`src/rtl/hazard_control_unit.sv`:
```
// rtl/hazard_control_unit.sv - pipeline hold/bubble/flush sequencing for the 6-stage core
`ifndef MEM_NONE
`define MEM_NONE 2'b00
`endif
`ifndef MEM_READ
`define MEM_READ 2'b01
`endif

module hazard_control_unit #(
  parameter int PERF_W         = 32,
  parameter int MULDIV_TIMEOUT = 64
) (
  input  logic              clk,
  input  logic              rst,
  input  logic [4:0]        decoded_rs1,
  input  logic [4:0]        decoded_rs2,
  input  logic [1:0]        de_dependency_check,
  input  logic              de_is_branch,
  input  logic              de_branch_taken,
  input  logic [4:0]        ex_rd,
  input  logic [2:0]        ex_wb_src,
  input  logic [4:0]        ex_mem_op,
  input  logic              ex_is_muldiv,
  input  logic              muldiv_done,
  input  logic [4:0]        m1_rd,
  input  logic [2:0]        m1_wb_src,
  input  logic [4:0]        m1_mem_op,
  input  logic              imem_ready,
  input  logic              dmem_ready,
  output logic              stall_if,
  output logic              stall_de,
  output logic              stall_ex,
  output logic              stall_mem,
  output logic              bubble_ex,
  output logic              bubble_m1,
  output logic              flush_de,
  output logic              stalled,
  output logic              muldiv_start,
  output logic              muldiv_abort,
  output logic [PERF_W-1:0] stall_cycles,
  output logic [PERF_W-1:0] load_use_events
);

  localparam int CNT_W = $clog2(MULDIV_TIMEOUT + 1);
  localparam logic [CNT_W-1:0] CNT_LAST = CNT_W'(MULDIV_TIMEOUT - 1);

  typedef enum logic [1:0] {S_RUN, S_DMEM_WAIT, S_MULDIV} state_t;

  state_t           state, next_state;
  logic [CNT_W-1:0] md_cnt;
  logic             rst_d, lu_prev;
  logic             lu_now, cnt_clr, cnt_inc, run_eval;
  logic             haz1, haz2, ex_load, m1_load, load_use, dmem_wait, muldiv_req;

  wire unused_fields = ^{ex_wb_src[1:0], ex_mem_op[2:0], m1_wb_src[1:0], m1_mem_op[2:0]};

  assign haz1    = de_dependency_check[0] | de_is_branch;
  assign haz2    = de_dependency_check[1] | de_is_branch;
  assign ex_load = ex_wb_src[2] && (ex_mem_op[4:3] == `MEM_READ) && (ex_rd != 5'd0);
  assign m1_load = m1_wb_src[2] && (m1_mem_op[4:3] == `MEM_READ) && (m1_rd != 5'd0);

  // A branch resolves in DE, so it must also wait out a load that has only reached M1.
  assign load_use = (ex_load && ((haz1 && ex_rd == decoded_rs1) || (haz2 && ex_rd == decoded_rs2)))
                 || (de_is_branch && m1_load && (m1_rd == decoded_rs1 || m1_rd == decoded_rs2));
  assign dmem_wait  = (m1_mem_op[4:3] != `MEM_NONE) && !dmem_ready;
  assign muldiv_req = ex_is_muldiv && !muldiv_done;

  always_comb begin
    next_state   = state;
    stall_if     = 1'b0;
    stall_de     = 1'b0;
    stall_ex     = 1'b0;
    stall_mem    = 1'b0;
    bubble_ex    = 1'b0;
    bubble_m1    = 1'b0;
    flush_de     = 1'b0;
    muldiv_start = 1'b0;
    muldiv_abort = 1'b0;
    lu_now       = 1'b0;
    cnt_clr      = 1'b0;
    cnt_inc      = 1'b0;
    run_eval     = 1'b0;

    // Outputs stay quiet while reset is held and for the cycle after it.
    if (rst || rst_d) begin
      next_state = S_RUN;
    end else begin
      case (state)
        S_MULDIV: begin
          if (muldiv_done) begin
            run_eval = 1'b1;
          end else if (md_cnt == CNT_LAST) begin
            muldiv_abort = 1'b1;
            next_state   = S_RUN;
          end else begin
            stall_if  = 1'b1;
            stall_de  = 1'b1;
            stall_ex  = 1'b1;
            bubble_m1 = 1'b1;
            cnt_inc   = 1'b1;
          end
        end
        S_DMEM_WAIT: begin
          if (dmem_ready) begin
            run_eval = 1'b1;
          end else begin
            stall_if  = 1'b1;
            stall_de  = 1'b1;
            stall_ex  = 1'b1;
            stall_mem = 1'b1;
          end
        end
        default: run_eval = 1'b1;
      endcase

      // Exit cycles from the wait states advance the pipeline, so they share the run decode.
      if (run_eval) begin
        next_state = S_RUN;
        if (dmem_wait) begin
          stall_if   = 1'b1;
          stall_de   = 1'b1;
          stall_ex   = 1'b1;
          stall_mem  = 1'b1;
          next_state = S_DMEM_WAIT;
        end else if (muldiv_req) begin
          muldiv_start = 1'b1;
          stall_if     = 1'b1;
          stall_de     = 1'b1;
          stall_ex     = 1'b1;
          bubble_m1    = 1'b1;
          cnt_clr      = 1'b1;
          next_state   = S_MULDIV;
        end else if (load_use) begin
          stall_if  = 1'b1;
          stall_de  = 1'b1;
          bubble_ex = 1'b1;
          lu_now    = 1'b1;
        end else if (!imem_ready) begin
          stall_if = 1'b1;
          flush_de = 1'b1;
        end else if (de_branch_taken) begin
          flush_de = 1'b1;
        end
      end
    end
  end

  assign stalled = stall_de;

  always_ff @(posedge clk) begin
    rst_d <= rst;
    if (rst) begin
      state           <= S_RUN;
      md_cnt          <= '0;
      lu_prev         <= 1'b0;
      stall_cycles    <= '0;
      load_use_events <= '0;
    end else begin
      state   <= next_state;
      lu_prev <= lu_now;
      if (cnt_clr)
        md_cnt <= '0;
      else if (cnt_inc)
        md_cnt <= md_cnt + 1'b1;
      if (stall_de)
        stall_cycles <= stall_cycles + 1'b1;
      if (lu_now && !lu_prev)
        load_use_events <= load_use_events + 1'b1;
    end
  end

endmodule
```
`config.mk`:
```
export PLATFORM = asap7
export DESIGN_NAME = hazard_control_unit
export DESIGN_NICKNAME = d
export VERILOG_FILES = /design/src/rtl/hazard_control_unit.sv
export SDC_FILE = /design/constraint.sdc
export NUM_CORES = 1
export LEC_CHECK = 0
export ABC_AREA = 1
export BUFFER_PORTS_ARGS = -buffer_cell BUFx2_ASAP7_75t_R
export CORE_AREA = 1 1 12.4 14.8
export CORNER = BC
export CTS_CLUSTER_SIZE = 24
export DETAILED_ROUTE_END_ITERATION = 6
export DIE_AREA = 0 0 13.4 15.8
export HOLD_SLACK_MARGIN = 3.0
export PLACE_DENSITY = 0.82
export SLEW_MARGIN = 20
export SYNTH_ARGS = -nofsm -noshare
export SYNTH_HDL_FRONTEND = slang
export SYNTH_SLANG_ARGS = --single-unit
```
`constraint.sdc`:
```
# times in ps, capacitances in fF
create_clock -name clk -period 300 [get_ports clk]
set_input_delay 15 -clock clk [delete_from_list [all_inputs] [get_ports clk]]
set_output_delay 15 -clock clk [all_outputs]
set_load 10 [all_outputs]
```
; ---- Word-level counts from Yosys, hierarchy flattened
; Index checks and enable logic that the tools add are counted.
[classes]
mux = 59
n_bitwise = 2
eq_ne = 10
reduce_logical = 27
add_sub_neg = 3
[ops]
columns = cell, count
row1 = "adder 32 x 1 -> 32 bit, second input constant", 2
row2 = two-way mux 1 bit, 51
row3 = == test 5 bit, 4
row4 = logical AND 1 bit, 12
row5 = two-way mux 2 bit, 6
row6 = nonzero test 5 bit, 2
row7 = "adder 7 x 1 -> 7 bit, second input constant", 1
row8 = "== test 7 x 6 -> 1 bit, second input constant", 1
row9 = "== test 2 x 1 -> 1 bit, second input constant", 3
row10 = nonzero test 2 bit, 3
row11 = logical OR 1 bit, 4
row12 = one-hot mux 1 bit (2 select lines), 2
row13 = OR reduction 2 bit, 2
row14 = zero test 1 bit, 3
row15 = AND reduction 3 bit, 1
row16 = "== test 2 bit, second input constant", 1
row17 = "inequality test 2 x 1 -> 1 bit, second input constant", 1
row18 = OR 1 bit, 2
[word_totals]
regBits = 75
out_inout_bits = 74
elab_cells = 107
in_bits = 46

; ---- Depth between registers and ports, before layout
; Gate-level depths: netlist of run 1.
[logic_depth]
word_depth = 12
depth_mapped = 11
mapped_depth_nobuf = 10

; ---- Worst setup path before layout of run 1
; No wires, ideal clock.
[synth_path]
path_kind = register -> register
startpoint = register load_use_events[6]
endpoint = register load_use_events[30]
path_buffers = 0
synth_period_minus_slack_ps = 244.3
required_ps = 286.1
path_stages_with_launch = 11
setup_ps = 13.9
arrival_time_ps = 230.5
setup_slack_ps = 55.7
path_cell_list = DFFHQNx1 -> INVx1 -> NAND2x1 -> NOR2x2 -> NAND3x1 -> NOR2x1 -> NAND2x1 -> NOR2x1 -> XOR2x2 -> NAND2x1 -> AOI21x1
[synth_via]
elab_chain_cells = 1
[synth_rtl]
columns = item, line
row1 = "start, declared", 41  ; output logic [PERF_W-1:0] load_use_events
row2 = "start signal, assigned", 168  ; load_use_events <= load_use_events + 1'b1;
row3 = adder 32 x 1 -> 32 bit, 168
; Every way passes these cells.
; A chain may end at the register's enable or synchronous reset.

; ---- Final worst setup path of run 1
[layout_path]
startpoint = register md_cnt[2]
endpoint = output stall_ex
[layout_via]
elab_chain_cells = 8
[layout_rtl]
columns = item, line
row1 = "start, declared", 50  ; logic [CNT_W-1:0] md_cnt;
row2 = "start signal, assigned", 164  ; md_cnt <= md_cnt + 1'b1;
row3 = == test 7 x 6 -> 1 bit (*), 92  ; end else if (md_cnt == CNT_LAST) begin
row4 = two-way mux 1 bit (*), 92
row5 = two-way mux 1 bit (*), 90  ; if (muldiv_done) begin
row6 = one-hot mux 1 bit (2 select lines) (*), 88  ; case (state)
row7 = two-way mux 1 bit, 125  ; end else if (muldiv_req) begin
row8 = two-way mux 1 bit, 119  ; if (dmem_wait) begin
row9 = two-way mux 1 bit (*), 117  ; if (run_eval) begin
row10 = two-way mux 1 bit (*), 85  ; if (rst || rst_d) begin
row11 = "end, declared", 32  ; output logic stall_ex,
; Every way passes the cells marked *; elsewhere a longest branch is shown, timed or not.

==> results of run 1 <==
layout make-up:
| cell class | instances | area [µm²] | share of cell area [%] |
|---|---|---|---|
| clock buffer | 16 | 1.84 | 1.85 |
| multi-input combinational | 501 | 58.5 | 58.8 |
| sequential | 75 | 21.9 | 22.0 |
| timing repair buffer | 122 | 9.20 | 9.26 |
| tap | 100 | 2.92 | 2.94 |
| inverter | 111 | 5.06 | 5.09 |
per-stage QoR:
step / worst slack (ps) / total power, mW / hold slack [ps] / area [µm²]
floorplan: 55.7 / 0.477 / 5.80 / 87.6
global placement: 52.7 / 0.499 / 36.2 / 97.0
detailed placement: 49.6 / 0.500 / 37.2 / 97.0
CTS: 4.73 / 0.768 / 7.58 / 99.3
global route: 2.38 / 0.784 / 8.94 / 99.3
finish: 8.34 / 0.766 / 7.86 / 99.3
flip-flops by register name, indices dropped and copies added (netlist names):
name	count
load_use_events	32
md_cnt	7
rst_d	1
state	2
lu_prev	1
stall_cycles	32
cell usage in the layout (no fill, tap or decap), types with 2 or more instances in the layout:
master,count
AND4x1,7
XNOR2x1,4
AOI21x1,72
AO21x1,13
BUFx3,3
XOR2x1,2
INVx1,100
XOR2x2,52
NOR2x1,74
NAND3x1,49
NAND2x1,89
NOR3x1,13
OR4x1,6
BUFx4,9
OA21x2,6
BUFx4f,3
NOR2x2,4
AND2x2,15
NAND2x2,25
AND3x1,32
OAI21x1,19
XNOR2x2,13
BUFx2,118
BUFx12,2
INVx2,10
DFFHQNx1,75
BUFx6f,3
worst paths after layout:
kind | end | slack [ps] | cells past startpoint
worst max-delay path | stall_ex | 8 | 8
worst min-delay path | lu_prev | 8 | 6
worst max register to register | load_use_events[15] | 40 | 10
worst min register to register | load_use_events[20] | 37 | 1
worst max-delay path: stages (launching register included):
cell and delay, ps:
DFFHQNx1 39, INVx1 13, AND3x1 24, AND4x1 30, AOI21x1 10, OAI21x1 16
BUFx4f 40, INVx1 12, BUFx2 28
per-layer routing:
layer	track usage (%)	vias up	wire length, µm
M2	19.5	3281	572
M1	-	2442	-
M5	2.45	0	50
M7	0	-	0
M6	0	0	0
M4	4.09	53	142
M3	21.3	276	873
where the power goes:
| part | leakage (nW) | switching (mW) | internal, mW |
|---|---|---|---|
| clock network | 1.45 | 0.133 | 0.145 |
| logic | 50.1 | 0.0666 | 0.0442 |
| registers | 12.4 | 0.000882 | 0.376 |
timing repair:
action                     in CTS  in global routing
hold buffers                    6                  0
hold endpoints to repair        8                  0
gates resized for setup         1                  1
pin swaps                       0                  0
cloned                          0                  0
setup endpoints to repair       1                  1
cells by family (layout without fill, tap and decap cells):
logic type / count (synthesis) / after routing
buf+inv: 134 / 249
flops: 75 / 75
simple gates: 319 / 319
compound gates: 111 / 111
xor+xnor: 71 / 71
==> metrics.log, run 1 <==
INFO  metric ys_warn_count = 1
INFO  metric synth_compound_area_share = 14.3%
INFO  metric clock_tree.buffer_depth = 2
INFO  metric post_synth_fa_ha_maj_area_fraction = 0%
INFO  metric postRouteWirelength = 1640 µm
INFO  metric synthesis.area_per_instance = 0.123 µm²
INFO  metric worstPathMaxFanout = 33
INFO  metric post-synth-top-area-cell = DFFHQNx1
INFO  metric core = 153 µm²
INFO  metric max_slew.worst_pin.slew = 159 ps
INFO  metric route.detailed.vias_per_inst = 6.54
INFO  metric route.antenna.remaining_nets = 0
INFO  metric synth_nets = 756
INFO  metric hpwlAfterDp = 1300 µm
INFO  metric die_area = 212 µm²
INFO  metric drt_first_iter_violations = 58
INFO  metric filler_cell_count = 758
INFO  metric number_of_drc_violations_after_detailed_routing = 0
INFO  metric utilization = 64.9%
INFO  metric post-route-min-period = 292 ps
INFO  metric cts-htree-levels = 3
INFO  metric ys_seq_area_share = 25.0%
INFO  metric slew-limit-headroom = 50.3%
INFO  metric port-buffer-count = 109
INFO  metric grt_pass1_wl = 2710 µm
INFO  metric wl_per_cell = 1.77 µm
INFO  metric achievable_frequency = 3430 MHz
INFO  metric drive_gt1_share = 32.6%
INFO  metric numCtsBuffers = 9
INFO  metric post-synth-top-count-cell = INVx1
INFO  metric synth_simple_gate_area_share = 39.4%
INFO  metric syn-cell-area = 87.6 µm²
INFO  metric area_growth_syn_to_layout = 13.5%
INFO  metric clock_latency_on_the_worst_skew_pair = 49 ps
INFO  metric worstHoldPathType = in2reg
INFO  metric critical_path.startpoint = md_cnt[2]
INFO  metric post-cts-setup-buffer-count = 0
INFO  metric synth.top_cells.by_area = DFFHQNx1 25%, AOI21x1 9.6%, XOR2x2 9.5%, NAND3x1 9.0%, NAND2x1 8.9%
INFO  metric detail_route.first_pass.iterations = 3
INFO  metric num_rows = 50
INFO  metric worst_setup_path_end_kind = output port
INFO  metric synthCells = 710
INFO  metric power-per-cell-area = 7710 nW/µm²
INFO  metric vdd_drop_max = 2410 µV
INFO  metric rsz0062_at_grt = false
INFO  metric asyncSetResetFlopFracSynth = 0%
INFO  metric worstPathRequired = 285 ps
INFO  metric crit_path_start_kind = flip-flop
INFO  metric grt_max_degree = 61
INFO  metric fin_setup_tns = 0 ps
INFO  metric synth_xor_area_share = 13.1%
INFO  metric cts_tree = done
INFO  metric slew_violations = 0
INFO  metric leakagePower = 63.9 nW
INFO  metric synth_common_cells = 100 x INVx1, 89 x NAND2x1, 75 x DFFHQNx1
INFO  metric clock-skew-final = 3.98 ps
INFO  metric cts.reportedPaths.clkPinSlew = 17 ps
INFO  metric min-delay-start = m1_wb_src[2]
INFO  metric synth_comb_area_leader = simple AND/OR/NAND/NOR gates
INFO  metric worst_r2r_startpoint = state[1]
INFO  metric globalRoute.totalOverflow = 0
INFO  metric vias = 6052
INFO  metric outcome = completed
INFO  metric die_width = 13.4 µm
INFO  metric clockRootBuffer = BUFx4
INFO  metric final-hold-violation-count = 0
INFO  metric cap_viol_max_count = 0
INFO  metric ios = 120
INFO  metric timing.final.setup_violations = 0
INFO  metric design.final.nets = 866
INFO  metric fin_crit_share = 97.2%
INFO  metric gr-usage-all-layers = 9.77%
INFO  metric start_util = 57.2%
INFO  metric cp.arrival = 277 ps
INFO  metric synth_cell_type_count = 32
INFO  metric critPathKind = reg2out
INFO  metric synth_top_flop_cell = DFFHQNx1
INFO  metric dp_cells = 903
INFO  metric dieHeight = 15.8 µm
INFO  metric diodes = 0
INFO  metric finalNonFillerCells = 925
INFO  metric postSynthRegisterBits = 75
INFO  metric gpl.final_weighted_congestion = 0.534
INFO  metric synthDominantCellAreaShare = 25.0%
INFO  metric numClockSinks = 75
INFO  metric vias_in_the_first_global_route = 6048
No activity file was read; power rests on OpenSTA's default activity.
==> run 2, diff against run 1 <==
--- a/config.mk
+++ b/config.mk
@@ -16,2 +16,3 @@
 export PLACE_DENSITY = 0.82
+export SETUP_SLACK_MARGIN = 2.0
 export SLEW_MARGIN = 20
==> constraint.sdc (replaced) <==
# times in ps, capacitances in fF
create_clock -name clk -period 300 [get_ports clk]
set_input_delay 75 -clock clk [delete_from_list [all_inputs] [get_ports clk]]
set_output_delay 75 -clock clk [all_outputs]
set_load 10 [all_outputs]
==> run 2 against run 1 <==
  * The flow now finishes with violations (setup timing)
  * Combinational power up 14%
  * Sequential power about the same
  * Register-to-register slack gained 10 ps
  * Flip-flop and latch count unchanged
  * Utilization increased by 2.7 points
  * Fmax down 3.4%
  * Critical path type is now in2out
  * Largest power group unchanged
  * Highest routed layer unchanged
==> metrics.log, run 2 (synthesis gave the netlist of run 1 again) <==
INFO  metric clock-skew-final = 3.02 ps (-0.954 ps)
INFO  metric utilization = 67.6% (+2.7 points)
INFO  metric top_registers = load_use_events (32), stall_cycles (32), md_cnt (7)
INFO  metric timing.final.setup_violations = 1 (+1)
INFO  metric drt-m2-wl = 560 µm (-2.1%)
INFO  metric grt_pass1_wl = 2780 µm (+2.8%)
INFO  metric worst_path_largest_cell_delay = 27 ps (-13 ps)
INFO  metric reg2reg_depth = 10 (unchanged)
INFO  metric vdd_drop_max = 3750 µV (+56%)
INFO  metric dr_wl_m3 = 914 µm (+4.7%)
INFO  metric slew_violations = 0 (unchanged)
INFO  metric drive_gt1_share = 35.9% (+3.2 points)
INFO  metric route.detailed.vias_per_inst = 6.49 (-0.82%)
INFO  metric fin_crit_share = 101% (+3.4 points)
INFO  metric crit_top_cell = AO21x2
INFO  metric die_width = 13.4 µm (unchanged)
INFO  metric grt_max_degree = 61 (unchanged)
INFO  metric worst_hold_path.num_cells = 1 (-5)
INFO  metric rsz0062_at_grt = true
INFO  metric worstHoldPathType = reg2reg
INFO  metric drt_first_iter_violations = 54 (-6.9%)
INFO  metric failed_checks = setup timing
INFO  metric filler_cell_count = 775 (+2.2%)
INFO  metric diodes = 0 (unchanged)
INFO  metric clock_tree.buffer_depth = 2 (unchanged)
INFO  metric postRouteWirelength = 1670 µm (+2.0%)
INFO  metric path_cells = BUFx2 -> XNOR2x2 -> NAND2x1 -> NOR3x1 -> OAI21x1 -> AO21x2 -> NAND2x2 -> AO21x2 -> BUFx6f
INFO  metric dp_cells = 938 (+3.9%)
INFO  metric clock_latency_on_the_worst_skew_pair = 48 ps (about the same)
INFO  metric final-hold-violation-count = 0 (unchanged)
INFO  metric wl_per_cell = 1.74 µm (-1.7%)
INFO  metric crit_family = compound AO/OA/AOI/OAI gates
INFO  metric cap_viol_max_count = 0 (unchanged)
INFO  metric mostFrequentLayoutCell = BUFx2
INFO  metric cp.arrival = 227 ps (-50 ps)
INFO  metric num_rows = 50 (unchanged)
INFO  metric final_cell_mix = 104 x BUFx2, 99 x INVx1, 88 x NAND2x1, 75 x DFFHQNx1, 74 x NOR2x1
INFO  metric post-route-min-period = 302 ps (+10.2 ps)
INFO  metric outcome = finished with violations
INFO  metric cts-htree-levels = 3 (unchanged)
INFO  metric multi_input_comb_area = 58.6 µm² (+0.17%)
INFO  metric numCtsBuffers = 9 (unchanged)
INFO  metric post-place-ws = -9.60 ps (-59.2 ps)
INFO  metric finalNonFillerCells = 959 (+3.7%)
INFO  metric achievable_frequency = 3310 MHz (-3.4%)
INFO  metric number_of_drc_violations_after_detailed_routing = 0 (unchanged)
INFO  metric numClockSinks = 75 (unchanged)
INFO  metric hpwlAfterDp = 1340 µm (+3.7%)
INFO  metric vias_in_the_first_global_route = 6314 (+4.4%)
INFO  metric crit_path_start_kind = input pin
INFO  metric cpMaxStageDelayCell = XNOR2x2
INFO  metric globalRoute.totalOverflow = 0 (unchanged)
INFO  metric detail_route.first_pass.iterations = 3 (unchanged)
INFO  metric min-delay-start = load_use_events[20]
INFO  metric vias = 6223 (+2.8%)
INFO  metric area_growth_syn_to_layout = 18.2%
INFO  metric port-buffer-count = 109 (unchanged)
INFO  metric gpl.final_weighted_congestion = 0.528 (-1.1%)
INFO  metric core = 153 µm² (unchanged)
INFO  metric critPathKind = in2out
INFO  metric gr-usage-all-layers = 10.0% (+0.23 points)
INFO  metric ios = 120 (unchanged)
INFO  metric cts.reportedPaths.clkPinSlew = 18 ps (about the same)
INFO  metric worstPathMaxFanout = 4 (-88%)
INFO  metric leakagePower = 68.6 nW (+7.3%)
INFO  metric worst_r2r_startpoint = load_use_events[0]
INFO  metric design.final.nets = 900 (+3.9%)
INFO  metric dieHeight = 15.8 µm (unchanged)
INFO  metric report.power.total = 0.839 mW (+9.5%)
INFO  metric reg2reg_to = load_use_events[30]
INFO  metric slew-limit-headroom = 56.0% (+5.7 points)
INFO  metric die_area = 212 µm² (unchanged)
INFO  metric min_to = load_use_events[20]
INFO  metric sequential_cell_area = 21.9 µm² (unchanged)
INFO  metric route.antenna.remaining_nets = 0 (unchanged)
INFO  metric routed-wl-m4 = 137 µm (-3.5%)
INFO  metric fin_ws = -1.87 ps (-10.2 ps)
INFO  metric worst_setup_path_end_kind = output port
INFO  metric timing.hold.ws = 36.8 ps (+28.9 ps)
INFO  metric max_slew.worst_pin.slew = 141 ps (-18.2 ps)
INFO  metric start_util = 57.2% (unchanged)
INFO  metric clockRootBuffer = BUFx4
INFO  metric power-per-cell-area = 8110 nW/µm² (+5.2%)
INFO  metric worstPathRequired = 225 ps (-60 ps)
INFO  metric cts_tree = done
INFO  metric regToRegSetupSlack = 50 ps (+10 ps)
INFO  metric timing.critical_path.buf_inv = 2 (-2)
run 2: cell count changes in the layout (fill, tap and decap cells not counted), moves of 2 or more:
cell    before  now
BUFx3        3   45
BUFx2      118  104
BUFx6f       3    7
AO21x1      13   11
AO21x2       0    2
BUFx4f       3    1
INVx3        0    2
run 2: worst max path at each step:
stage | start | slack (ps) | endpoint | depth (start not counted)
after floorplan | decoded_rs2[4] | -16 | stall_if | 9
after global placement | ex_rd[4] | -8 | stall_if | 9
after detailed placement | ex_rd[4] | -10 | stall_if | 9
after CTS | md_cnt[2] | -2 | stall_if | 8
after global routing | md_cnt[2] | -6 | stall_if | 8
final | ex_rd[4] | -2 | stall_if | 9
run 2: through the flow:
step | TNS [ps] | area [µm²]
after floorplan | -18.1 | 87.9
after global placement | -16.3 | 100
after detailed placement | -19.3 | 100
after CTS | -1.81 | 103
after global routing | -6.75 | 103
final | -1.87 | 103
run 2: area by class of cell:
class | count | share of cell area [%]
multi-input cells | 501 | 56.6
well taps | 100 | 2.82
repair buffers | 156 | 12.3
clock inverters | 1 | 0.0705
flip-flops and latches | 75 | 21.1
inverters | 111 | 4.92
clock buffers | 15 | 2.17
run 2: routing by layer:
| metal | vias to the layer above | share of wire (%) | global-route usage, % |
|---|---|---|---|
| M3 | 284 | 55 | 23.3 |
| M7 | - | 0 | 0 |
| M2 | 3364 | 34 | 18.8 |
| M5 | 0 | 3.5 | 2.84 |
| M4 | 61 | 8.2 | 3.11 |
| M1 | 2514 | - | - |
| M6 | 0 | 0 | 0 |
run 2: power by group:
group          internal [mW]  switching (mW)  leakage (nW)
combinational         0.0564          0.0700          54.3
sequential             0.376        0.000884          12.4
clock                  0.197           0.139          2.01
total                  0.629           0.210          68.6
run 2: what timing repair did:
action,CTS,global route
setup buffers,2,3
resized for setup,11,6
endpoints found under the hold margin,0,0
hold buffers,0,0
pin swaps,3,2
endpoints found under the setup margin,4,6
==> run 3, diff against run 2 <==
Settings changed: BUFFER_PORTS_ARGS -buffer_cell BUFx2_ASAP7_75t_R to -buffer_cell BUFx4_ASAP7_75t_R.
==> run 3 against run 2 <==
  * The run still ends with setup timing unresolved
  * Combinational power up 7%
  * Critical path depth did not move
  * Wire length fell by 0.48%
  * Total power increased by 1.4%
  * Setup slack is essentially flat
  * Sequential share of layout area down 0.69 points
  * Sequential power hardly changed
  * Cell count is 0.31% higher
  * Clock-buffer cell count decreased by 2
  * First-iteration DRC count increased by 30%
  * Flip-flop and latch count unchanged
  * Critical path type unchanged
  * Largest cell class unchanged
  * Largest power group unchanged
  * Highest routed layer unchanged
==> metrics.log, run 3 (synthesis gave the netlist of run 1 again) <==
INFO  metric outcome = finished with violations
INFO  metric failed_checks = setup timing
INFO  metric regToRegSetupSlack = 51 ps (about the same)
INFO  metric globalRoute.totalOverflow = 0 (unchanged)
INFO  metric use_m4 = 3.05% (-0.057 points)
INFO  metric vias_in_the_first_global_route = 6302 (-0.19%)
INFO  metric design.final.nets = 903 (+0.33%)
INFO  metric final-hold-violation-count = 0 (unchanged)
INFO  metric clock-skew-final = 3.92 ps (+0.900 ps)
INFO  metric fin_ws = -1.84 ps (+0.0389 ps)
INFO  metric route.antenna.remaining_nets = 0 (unchanged)
INFO  metric clock_latency_on_the_worst_skew_pair = 49 ps (+2 ps)
INFO  metric worst_r2r_startpoint = load_use_events[1]
INFO  metric route.detailed.vias_per_inst = 6.33 (-2.5%)
INFO  metric detail_route.first_pass.iterations = 3 (unchanged)
INFO  metric timing.final.setup_violations = 1 (unchanged)
INFO  metric pwr-share-comb = 15.9% (+0.8 points)
INFO  metric clockRootBuffer = BUFx4
INFO  metric grt_most_used_layer = M3
INFO  metric worst_hold_path.num_cells = 1 (unchanged)
INFO  metric min_to = load_use_events[20]
INFO  metric numCtsBuffers = 9 (unchanged)
INFO  metric cap_viol_max_count = 0 (unchanged)
INFO  metric cts-htree-levels = 3 (unchanged)
INFO  metric dieHeight = 15.8 µm (unchanged)
INFO  metric finalNonFillerCells = 962 (+0.31%)
INFO  metric crit_path_start_kind = input pin
INFO  metric p_sw = 0.221 mW (+5.3%)
INFO  metric power.sequential.fraction = 44.2% (-0.7 points)
INFO  metric power.share.clock = 39.9% (about the same)
INFO  metric achievable_frequency = 3310 MHz (about the same)
INFO  metric area_growth_syn_to_layout = 22.2%
INFO  metric p_int = 0.630 mW (+0.15%)
INFO  metric final_cell_mix = 111 x BUFx4, 99 x INVx1, 88 x NAND2x1, 75 x DFFHQNx1, 74 x NOR2x1
INFO  metric gpl.final_weighted_congestion = 0.540 (+2.3%)
INFO  metric cp.arrival = 227 ps (about the same)
INFO  metric slew_violations = 0 (unchanged)
INFO  metric grt_pass1_wl = 2810 µm (+1.1%)
INFO  metric cts_tree = done
INFO  metric top_registers = load_use_events (32), stall_cycles (32), md_cnt (7)
INFO  metric rsz0062_at_grt = true
INFO  metric reg2reg_depth = 10 (unchanged)
INFO  metric fin_crit_share = 101% (about the same)
INFO  metric wl_per_cell = 1.73 µm (-0.79%)
INFO  metric postRouteWirelength = 1660 µm (-0.48%)
INFO  metric grt_use_m3 = 23.3% (+0.029 points)
INFO  metric drt_first_iter_violations = 70 (+30%)
INFO  metric die_area = 212 µm² (unchanged)
INFO  metric number_of_drc_violations_after_detailed_routing = 0 (unchanged)
INFO  metric netSwitchingFraction = 26.0% (+0.96 points)
INFO  metric grt_max_degree = 61 (unchanged)
INFO  metric dp_cells = 943 (+0.53%)
INFO  metric ios = 120 (unchanged)
INFO  metric mostFrequentLayoutCell = BUFx4
INFO  metric worstHoldPathType = reg2reg
INFO  metric leakagePower = 73.2 nW (+6.6%)
INFO  metric reg2reg_to = load_use_events[30]
INFO  metric slew-limit-headroom = 31.9% (-24 points)
INFO  metric numClockSinks = 75 (unchanged)
INFO  metric vdd_drop_max = 3100 µV (-17%)
INFO  metric min-delay-start = load_use_events[20]
INFO  metric num_rows = 50 (unchanged)
INFO  metric worstPathRequired = 225 ps (about the same)
INFO  metric cts.hold.buffers_added = 0 (unchanged)
INFO  metric gr-usage-all-layers = 10.1% (+0.14 points)
INFO  metric max_slew.worst_pin.slew = 218 ps (+77.0 ps)
INFO  metric core = 153 µm² (unchanged)
INFO  metric port-buffer-count = 109 (unchanged)
INFO  metric utilization = 69.9% (+2.3 points)
INFO  metric cts.reportedPaths.clkPinSlew = 22 ps (+3 ps)
INFO  metric report.power.total = 0.851 mW (+1.4%)
INFO  metric critPathKind = in2out
INFO  metric hpwlAfterDp = 1340 µm (-0.38%)
INFO  metric start_util = 57.2% (unchanged)
INFO  metric drive_gt1_share = 36.2% (+0.34 points)
INFO  metric clock_tree.buffer_depth = 2 (unchanged)
INFO  metric worstPathMaxFanout = 4 (unchanged)
INFO  metric worst_setup_path_end_kind = output port
INFO  metric groute.layer.m2.usage = 19.8% (+0.93 points)
INFO  metric power-per-cell-area = 7960 nW/µm² (-1.9%)
INFO  metric die_width = 13.4 µm (unchanged)
INFO  metric diodes = 0 (unchanged)
INFO  metric vias = 6086 (-2.2%)
INFO  metric post-route-min-period = 302 ps (-0.0389 ps)
[run 3: worst max-delay path by stage]
stage	from	to	slack (ps)	cells after the start
2_1_floorplan	decoded_rs2[4]	stall_if	-16	9
3_3_place_gp	ex_rd[4]	stall_if	-9	9
3_5_place_dp	ex_rd[4]	stall_if	-11	9
4_1_cts	md_cnt[2]	stall_if	-4	8
5_1_grt	md_cnt[2]	stall_if	-9	8
6_report	ex_rd[4]	stall_if	-2	9
[run 3: cell type report]
| class | count | area [µm²] |
|---|---|---|
| multi-input combinational | 501 | 58.6 |
| sequential | 75 | 21.9 |
| inverter | 111 | 5.09 |
| clock inverter | 3 | 0.262 |
| clock buffer | 13 | 2.06 |
| timing repair buffer | 159 | 16.2 |
| fill | 764 | 46.1 |
| tap | 100 | 2.92 |
[run 3: through the flow]
stage	setup slack [ps]	hold slack (ps)	area (µm²)	TNS, ps
final	-1.84	37.0	107	-1.84
after global routing	-9.20	39.4	107	-18.2
after CTS	-3.63	36.6	107	-3.63
after detailed placement	-11.2	36.4	104	-25.4
after global placement	-8.78	35.9	104	-16.8
after floorplan	-15.8	35.2	87.9	-18.1
[run 3: power by group through the flow]
stage	combinational [mW]	clock [mW]	sequential, mW
global route	0.140	0.353	0.376
floorplan	0.0879	0	0.391
detailed placement	0.133	0	0.391
CTS	0.134	0.341	0.377
finish	0.135	0.340	0.376
global placement	0.131	0	0.391
[run 3: repair_timing]
item                       CTS  global route
pin swaps                    3             1
setup endpoints to repair    5             7
setup buffers                1             2
gates resized for setup     11             5
[run 3: critical path, cell delays in order]
cell and delay, ps:
BUFx4 18, XNOR2x2 28, NAND2x2 9, NOR3x1 13
OAI21x1 12, AO21x2 21, NAND2x2 9, AO21x2 20
BUFx6f 16
[run 3: metal layers]
| layer | vias up | wire length [µm] |
|---|---|---|
| M3 | 256 | 912 |
| M1 | 2518 | - |
| M7 | - | 0 |
| M5 | 0 | 51 |
| M2 | 3257 | 579 |
| M6 | 0 | 0 |
| M4 | 55 | 118 |
